`src/rtl/branch_pkg.sv`:
```
// branch_pkg: shared types and constants for the branch controller slice.
//   state_t          - run/halt FSM state encoding (IDLE, RUN, DONE)
//   A_DEF, L_DEF     - default address width and LUT index width
//   BR_DEFAULT_TABLE - reset/default contents of the branch-target LUT
//   br_default()     - table lookup helper; indices past the table read 0
package branch_pkg;

  typedef enum logic [1:0] {
    IDLE = 2'd0,
    RUN  = 2'd1,
    DONE = 2'd2
  } state_t;

  localparam int unsigned A_DEF       = 10;
  localparam int unsigned L_DEF       = 4;
  localparam int unsigned DEF_DEPTH   = 2**L_DEF;

  localparam logic [A_DEF-1:0] BR_DEFAULT_TABLE [DEF_DEPTH] = '{
    10'h000, 10'h010, 10'h020, 10'h02A,
    10'h040, 10'h050, 10'h060, 10'h070,
    10'h080, 10'h090, 10'h0A0, 10'h0B0,
    10'h0C0, 10'h0D0, 10'h0E0, 10'h0F0
  };

  function automatic logic [A_DEF-1:0] br_default(input int unsigned idx);
    if (idx < DEF_DEPTH) return BR_DEFAULT_TABLE[idx[L_DEF-1:0]];
    else                 return '0;
  endfunction

endpackage

```
`src/rtl/branch_lut.sv`:
```
// branch_lut: branch-target lookup table, combinational read.
//   Clk, Reset          - clock, synchronous active-high reset
//   we, waddr, wdata    - write port (used only with BRANCH_LUT_WR_EN)
//   raddr, rdata        - combinational read port
// Macro BRANCH_LUT_WR_EN: when defined the LUT is a writable register array
// reset to the default table; otherwise it is the constant default table.
// A same-cycle write to the read index returns the old entry.
module branch_lut
  import branch_pkg::*;
#(
  parameter int unsigned A = 10,
  parameter int unsigned L = 4
) (
  input  logic         Clk,
  input  logic         Reset,
  input  logic         we,
  input  logic [L-1:0] waddr,
  input  logic [A-1:0] wdata,
  input  logic [L-1:0] raddr,
  output logic [A-1:0] rdata
);

  localparam int unsigned DEPTH = 2**L;

`ifdef BRANCH_LUT_WR_EN
  logic [A-1:0] mem [DEPTH];

  always_ff @(posedge Clk) begin
    if (Reset) begin
      for (int unsigned i = 0; i < DEPTH; i++)
        mem[i[L-1:0]] <= A'(br_default(i));
    end else if (we) begin
      mem[waddr] <= wdata;
    end
  end

  always_comb rdata = mem[raddr];
`else
  logic unused_wr;
  assign unused_wr = ^{Clk, Reset, we, waddr, wdata};

  always_comb rdata = A'(br_default(32'(raddr)));
`endif

endmodule

```
`src/rtl/branch_ctrl.sv`:
```
// branch_ctrl: run/halt sequencer driving the program counter.
//   Clk, Reset   - clock, synchronous active-high reset
//   Req          - program request (level)
//   HaltInstr    - halt decoded at current PC
//   BrInstr      - conditional branch decoded at current PC
//   BrIdx        - branch LUT index
//   FlagWe       - instruction updates the zero flag
//   AluZero      - ALU zero result
//   LutWe/LutWaddr/LutWdata - LUT write port (BRANCH_LUT_WR_EN only)
//   Start        - PC advance enable
//   BranchEn     - branch request to PC
//   ZeroFlag     - registered zero flag
//   Target       - branch target = LUT[BrIdx]
//   Done         - program halted (registered)
//   CycleCnt     - saturating count of cycles spent in RUN
// Optional macro BRANCH_LUT_WR_EN (handled inside branch_lut) makes the LUT writable.
module branch_ctrl
  import branch_pkg::*;
#(
  parameter int unsigned A  = A_DEF,
  parameter int unsigned L  = L_DEF,
  parameter int unsigned CW = 16
) (
  input  logic          Clk,
  input  logic          Reset,
  input  logic          Req,
  input  logic          HaltInstr,
  input  logic          BrInstr,
  input  logic [L-1:0]  BrIdx,
  input  logic          FlagWe,
  input  logic          AluZero,
  input  logic          LutWe,
  input  logic [L-1:0]  LutWaddr,
  input  logic [A-1:0]  LutWdata,
  output logic          Start,
  output logic          BranchEn,
  output logic          ZeroFlag,
  output logic [A-1:0]  Target,
  output logic          Done,
  output logic [CW-1:0] CycleCnt
);

  state_t        state;
  logic          zero_q;
  logic          done_q;
  logic [CW-1:0] cnt_q;

  always_ff @(posedge Clk) begin
    if (Reset) begin
      state  <= IDLE;
      zero_q <= 1'b0;
      done_q <= 1'b0;
      cnt_q  <= '0;
    end else begin
      case (state)
        IDLE: begin
          if (Req) begin
            state <= RUN;
            cnt_q <= '0;
          end
        end
        RUN: begin
          if (cnt_q != '1) cnt_q <= cnt_q + 1'b1;
          if (FlagWe) zero_q <= AluZero;
          if (HaltInstr) begin
            state  <= DONE;
            done_q <= 1'b1;
          end
        end
        DONE: begin
          if (!Req) begin
            state  <= IDLE;
            done_q <= 1'b0;
          end
        end
        default: state <= IDLE;
      endcase
    end
  end

  // Halt has priority over a branch decoded in the same cycle.
  always_comb begin
    Start    = (state == RUN) & ~HaltInstr;
    BranchEn = (state == RUN) & BrInstr & ~HaltInstr;
  end

  assign ZeroFlag = zero_q;
  assign Done     = done_q;
  assign CycleCnt = cnt_q;

  branch_lut #(
    .A(A),
    .L(L)
  ) u_lut (
    .Clk   (Clk),
    .Reset (Reset),
    .we    (LutWe),
    .waddr (LutWaddr),
    .wdata (LutWdata),
    .raddr (BrIdx),
    .rdata (Target)
  );

endmodule

```
`config.mk`:
```
export PLATFORM = ihp-sg13g2
export DESIGN_NAME = branch_ctrl
export DESIGN_NICKNAME = d
export VERILOG_FILES = /design/src/rtl/branch_pkg.sv /design/src/rtl/branch_lut.sv /design/src/rtl/branch_ctrl.sv
export SDC_FILE = /design/constraint.sdc
export NUM_CORES = 1
export LEC_CHECK = 0
export ABC_CLOCK_PERIOD_IN_PS = 2029
export BUFFER_PORTS_ARGS = -buffer_cell sg13g2_buf_2
export CAP_MARGIN = 20
export CELL_PAD_IN_SITES_DETAIL_PLACEMENT = 0
export CELL_PAD_IN_SITES_GLOBAL_PLACEMENT = 1
export CORE_MARGIN = 20
export CORE_UTILIZATION = 30
export DETAILED_ROUTE_END_ITERATION = 10
export GPL_TIMING_DRIVEN = 0
export HOLD_SLACK_MARGIN = 0.1
export PLACE_DENSITY = 0.75
export SLEW_MARGIN = 30
export SYNTH_ARGS = -nofsm -noshare
export SYNTH_HDL_FRONTEND = slang
export SYNTH_SLANG_ARGS = --single-unit
```
`constraint.sdc`:
```
create_clock -name Clk -period 2.03 [get_ports Clk]
set_input_delay 0.1015 -clock Clk [delete_from_list [all_inputs] [get_ports Clk]]
set_output_delay 0.1015 -clock Clk [all_outputs]
set_load 0.005 [all_outputs]
```
==> results.sh, run 1 <==
export IMPL_outcome="completed"
export IMPL_cp_max_fo=7
export IMPL_ctsHtreeMaxLevel=2
export IMPL_yosys_warnings=1
export IMPL_period_share_pct=68.4
export IMPL_io_pins=56
export IMPL_avgSynthCellArea_um2=15.0
export IMPL_drv_fanout=0
export IMPL_vias=1149
export IMPL_antenna_found_initial=0
export IMPL_drc_errors=0
export IMPL_rsz0062_at_grt="no"
export IMPL_grt_use_metal2_pct=10.9
export IMPL_cp_arrival_ns=1.46
export IMPL_synth_ff_type="dfrbpq_1"
export IMPL_fin_worst_skew_ns=0.00182
export IMPL_die_area_um2=15900
export IMPL_cts_clk_slew_worst_paths_ns=0.04
export IMPL_synth_top_cell_area_share_pct=44.0
export IMPL_yosys_top_cells_area="dfrbpq_1, a21oi_1, a21o_1, nor3_1, buf_1"
export IMPL_synth_top_area_cell="dfrbpq_1"
export IMPL_hold_buffers=2
export IMPL_cts_buffers=5
export IMPL_synth_seq_cells=20
export IMPL_via_per_inst=5.29
export IMPL_cts_resized=0
export IMPL_fmax_mhz=721
export IMPL_ant_nets=0
export IMPL_clk_path_buf_depth=2
export IMPL_cts_tree="done"
export IMPL_p_leak_nw=275
export IMPL_tapCellCount=0
export IMPL_routed_wl_um=4660
export IMPL_design_core_area_um2=7150
export IMPL_hold_class="in2reg"
export IMPL_worst_pin_slew_ns=0.336
export IMPL_cp_required_ns=2.10
export IMPL_fin_nets=245
export IMPL_insertion_delay_ns=0.19
export IMPL_grt_pass1_vias=1210
export IMPL_final_min_clock_period_ns=1.39
export IMPL_rows=22
export IMPL_insertedDiodeCount=0
export IMPL_grtUsageTotal_pct=4.35
export IMPL_synth_most_common_cell="dfrbpq_1"
export IMPL_startpoint_type="flop"
export IMPL_cts_sinks=20
export IMPL_maxCapViolCount=0
export IMPL_cts_root_buf="buf_4"
export IMPL_syn2layout_area_growth_pct=27.9
export IMPL_finalHoldViolations=0
export IMPL_firstDrtPassIters=4
export IMPL_drive_above_1_share_pct=23.0
export IMPL_start_util_pct=31.1
export IMPL_design_area_um2=2840
export IMPL_setup_tns_final_ns=0
export IMPL_slew_headroom_pct=86.6
export IMPL_drt_iter0_drc=36
export IMPL_metal3_usage_pct=6.98
export IMPL_portBuffers=36
export IMPL_yosysSeqAreaShare_pct=44.0
export IMPL_ys_types=31
export IMPL_ir_worst_vdd_v=0.00201
export IMPL_gr_total_overflow=0
export IMPL_metal4_usage_pct=0
export IMPL_end_kind="flop"
export IMPL_synthTopCellsByCount="dfrbpq_1, a21oi_1, buf_1, nand2_1"
export IMPL_synthCells=148
export IMPL_grt_start_max_net_pins=9
export IMPL_top_usage_layer="Metal2"
export IMPL_powerDensity_nw_per_um2=278
export IMPL_dpl_cell_area_um2=2740
export IMPL_die_h_um=126
export IMPL_setup_viol=0
export IMPL_crit_type="reg2reg"
export IMPL_die_x_um=126
export IMPL_nFillCells=482
export IMPL_dp_hpwl_um=3760
export IMPL_drv_slew=0
export IMPL_synth_area_um2=2220
export IMPL_wl_per_cell_um=21.5
export IMPL_grt_pass1_wl_um=7500
export IMPL_post_cts_setup_buffers=0
export IMPL_place_congestion=0.516
metal layers:
metal / up-vias / wire [um]
Metal1: 642 / -
Metal3: 13 / 2080
Metal2: 494 / 2530
Metal5: - / 0
Metal4: 0 / 55
logic make-up after synthesis:
| kind of cell | after synthesis | share of synthesized area [%] |
|---|---|---|
| buffers and inverters | 20 | 7.50 |
| flip-flops | 20 | 44.0 |
| multiplexers | 1 | 0.816 |
| AND/OR/NAND/NOR | 62 | 26.0 |
| XOR/XNOR | 5 | 3.26 |
| other | 2 | 0.653 |
| AO/OA/AOI/OAI | 38 | 17.7 |
worst max-delay path: stages, from the launching register on:
cell and delay, ns:
dfrbpq_1 0.24, nand3_1 0.23, nor4_2 0.36, a21o_1 0.21, buf_8 0.09, nor3_1 0.04
a21o_1 0.11
power by group:
group	total, W	internal, W	switching, W
Combinational	0.0000743	0.0000338	0.0000405
Clock	0.000173	0.0000904	0.0000826
Sequential	0.000544	0.000540	0.00000472
Total	0.000792	0.000664	0.000128
cell usage in the layout (no fill, tap or decap), types with 2 or more instances in the layout:
| cell | count |
|---|---|
| tiehi | 20 |
| a22oi_1 | 5 |
| nand4_1 | 6 |
| buf_8 | 2 |
| dfrbpq_1 | 20 |
| buf_2 | 36 |
| tielo | 4 |
| inv_1 | 6 |
| xnor2_1 | 4 |
| and2_1 | 5 |
| nand2_1 | 12 |
| nand2b_1 | 2 |
| nor2b_1 | 3 |
| and3_1 | 2 |
| a21oi_1 | 16 |
| nor3_1 | 10 |
| buf_1 | 16 |
| a21o_1 | 8 |
| buf_4 | 5 |
| nand3_1 | 5 |
| nor2_1 | 10 |
| dlygate4sd3_1 | 2 |
| o21ai_1 | 7 |
flip-flops by register name (all words and copies together) (netlist names):
| register | flops |
|---|---|
| CycleCnt | 16 |
| Done | 1 |
| ZeroFlag | 1 |
| state | 2 |
cell type report:
| type | count | area [um^2] | share of cell area [%] |
|---|---|---|---|
| Multi-Input combinational cell | 106 | 1060 | 37.4 |
| Sequential cell | 20 | 980 | 34.4 |
| Timing Repair Buffer | 42 | 388 | 13.6 |
| Tie cell | 24 | 174 | 6.12 |
| Buffer | 14 | 134 | 4.72 |
| Clock buffer | 5 | 72.6 | 2.55 |
| Inverter | 6 | 32.7 | 1.15 |
worst paths after layout:
path,depth (start not counted),startpoint,slack (ns),to
worst min-delay path,3,HaltInstr,0.13,state[0]
worst max-delay path,6,CycleCnt[1],0.64,CycleCnt[8]
worst min register to register,2,ZeroFlag,0.31,ZeroFlag
worst max register to register,6,CycleCnt[1],0.64,CycleCnt[8]
through the flow:
step           util [%]  setup slack, ns  power [W]  std cells  hold WS (ns)
2_1_floorplan         -            0.826   0.000594        170         0.211
3_3_place_gp       37.9            0.628   0.000620        206         0.283
3_5_place_dp       38.3            0.629   0.000623        210         0.285
4_1_cts            39.8            0.623   0.000803        217         0.126
5_1_grt            39.8            0.507   0.000829        217         0.137
6_report           39.8            0.642   0.000792        217         0.135
Power figures use the tool's default switching activity.
==> inputs of run 2 (changes only) <==
Settings changed: ABC_CLOCK_PERIOD_IN_PS 2029 to 1200, PLACE_DENSITY 0.75 to 0.78.
Clock period 2.03 ns to 1.2 ns, I/O delays scaled along.
==> results.sh, run 2 (synthesis gave the netlist of run 1 again) <==
export IMPL_fin_nets=267
export IMPL_nFillCells=466
export IMPL_place_congestion=0.529
export IMPL_drive_above_1_share_pct=28.5
export IMPL_setup_viol=0
export IMPL_cts_tree="done"
export IMPL_cp_max_fo=4
export IMPL_routed_wl_um=4980
export IMPL_reg2reg_to="CycleCnt[13]"
export IMPL_crit_type="reg2reg"
export IMPL_grt_pass1_vias=1245
export IMPL_ant_nets=0
export IMPL_slew_headroom_pct=92.3
export IMPL_powerDensity_nw_per_um2=443
export IMPL_drv_slew=0
export IMPL_final_common_cell="buf_2"
export IMPL_vias=1216
export IMPL_die_x_um=126
export IMPL_design_core_area_um2=7150
export IMPL_insertedDiodeCount=0
export IMPL_p_leak_nw=266
export IMPL_hold_slack_ns=0.121
export IMPL_gr_total_overflow=0
export IMPL_top_usage_layer="Metal2"
export IMPL_min_from="Req"
export IMPL_multiInputGateArea_um2=1070
export IMPL_grt_use_metal2_pct=11.3
export IMPL_metal3_usage_pct=6.85
export IMPL_period_share_pct=92.9
export IMPL_die_area_um2=15900
export IMPL_firstDrtPassIters=4
export IMPL_ctsHtreeMaxLevel=2
export IMPL_maxCapViolCount=0
export IMPL_outcome="completed"
export IMPL_tapCellCount=0
export IMPL_wl_per_cell_um=20.8
export IMPL_finalHoldViolations=0
export IMPL_startpoint_type="flop"
export IMPL_end_kind="flop"
export IMPL_die_h_um=126
export IMPL_ff2ff_setup_slack_ns=0.09
export IMPL_hold_path_depth=3
export IMPL_cp_required_ns=1.26
export IMPL_syn2layout_area_growth_pct=38.0
export IMPL_cts_sinks=20
export IMPL_min_to="Done"
export IMPL_metal4_usage_pct=0
export IMPL_insertion_delay_ns=0.19
export IMPL_ir_worst_vdd_v=0.00404
export IMPL_cp_arrival_ns=1.18
export IMPL_hold_class="in2reg"
export IMPL_dp_hpwl_um=3760
export IMPL_largest_reg_flops=16
export IMPL_final_util_pct=43.0
export IMPL_fmax_mhz=897
export IMPL_grtUsageTotal_pct=4.40
export IMPL_design_area_um2=3070
export IMPL_grt_pass1_wl_um=7660
export IMPL_cts_root_buf="buf_4"
export IMPL_rows=22
export IMPL_critPathTopFamily="simple AND/OR/NAND/NOR gates"
export IMPL_cp_num_buf_inv=2
export IMPL_clk_path_buf_depth=2
export IMPL_via_per_inst=5.09
export IMPL_drc_errors=0
export IMPL_r2r_cells=6
export IMPL_register_area_um2=1010
export IMPL_io_pins=56
export IMPL_grt_start_max_net_pins=9
export IMPL_cts_clk_slew_worst_paths_ns=0.04
export IMPL_fin_worst_skew_ns=0.00170
export IMPL_worst_pin_slew_ns=0.194
export IMPL_final_min_clock_period_ns=1.11
export IMPL_cpPeakStageDelay_ns=0.20
export IMPL_timing_rr_start="CycleCnt[10]"
export IMPL_drv_fanout=0
export IMPL_cts_buffers=5
export IMPL_start_util_pct=31.1
export IMPL_crit_slowest_cell="dfrbpq_2"
export IMPL_dpl_cell_area_um2=2740
export IMPL_crit_chain="nand4_1, buf_1, nor4_2, buf_1, nand4_1, a21oi_1"
export IMPL_drt_iter0_drc=51
export IMPL_antenna_found_initial=0
export IMPL_final_cell_mix="buf_2, buf_1, tiehi, a21oi_1, dfrbpq_2"
export IMPL_portBuffers=36
[run 2: repair_timing]
item	in CTS	in global routing
cloned	0	0
gates resized for setup	5	13
setup endpoints to repair	15	17
setup buffers	7	13
pin swaps	4	8
hold endpoints to repair	3	0
hold buffers	4	0
[run 2: cell type report]
type | count | area share [%]
Timing Repair Buffer | 64 | 18.8
Tie cell | 24 | 5.67
Buffer | 14 | 4.37
Inverter | 6 | 1.06
Multi-Input combinational cell | 106 | 35.0
Sequential cell | 20 | 32.7
Clock buffer | 5 | 2.36
[run 2: how the worst max path moves through the flow]
stage / startpoint / end / cells after the start
after CTS: state[0] / CycleCnt[1] / 7
final: CycleCnt[10] / CycleCnt[13] / 6
after global placement: CycleCnt[0] / CycleCnt[13] / 6
after floorplan: CycleCnt[7] / CycleCnt[8] / 6
after detailed placement: CycleCnt[7] / CycleCnt[10] / 6
after global routing: CycleCnt[6] / CycleCnt[13] / 6
[run 2: metal layers]
layer | wire length (um) | share of wire (%) | up-vias
Metal3 | 2200 | 44 | 8
Metal5 | 0 | 0 | -
Metal1 | - | - | 685
Metal4 | 60 | 1.2 | 0
Metal2 | 2720 | 55 | 523
[run 2: worst reg2reg max path: stages (launching register included)]
cell	delay, ns
dfrbpq_2	0.20
nand4_1	0.17
buf_1	0.12
nor4_2	0.19
buf_1	0.12
nand4_1	0.11
a21oi_1	0.09
[run 2: where the power goes]
| part | internal [W] | switching [W] |
|---|---|---|
| sequential | 0.000916 | 0.00000804 |
| combinational | 0.0000634 | 0.0000713 |
| clock | 0.000153 | 0.000148 |
[run 2: per-stage QoR]
step / std cells / setup WS, ns / power, W / TNS [ns]
2_1_floorplan: 170 / 0.0154 / 0.00100 / 0
3_3_place_gp: 206 / -0.163 / 0.00105 / -2.28
3_5_place_dp: 210 / -0.175 / 0.00105 / -2.36
4_1_cts: 226 / 0.00979 / 0.00136 / 0
5_1_grt: 239 / -0.0134 / 0.00141 / -0.0246
6_report: 239 / 0.0857 / 0.00136 / 0
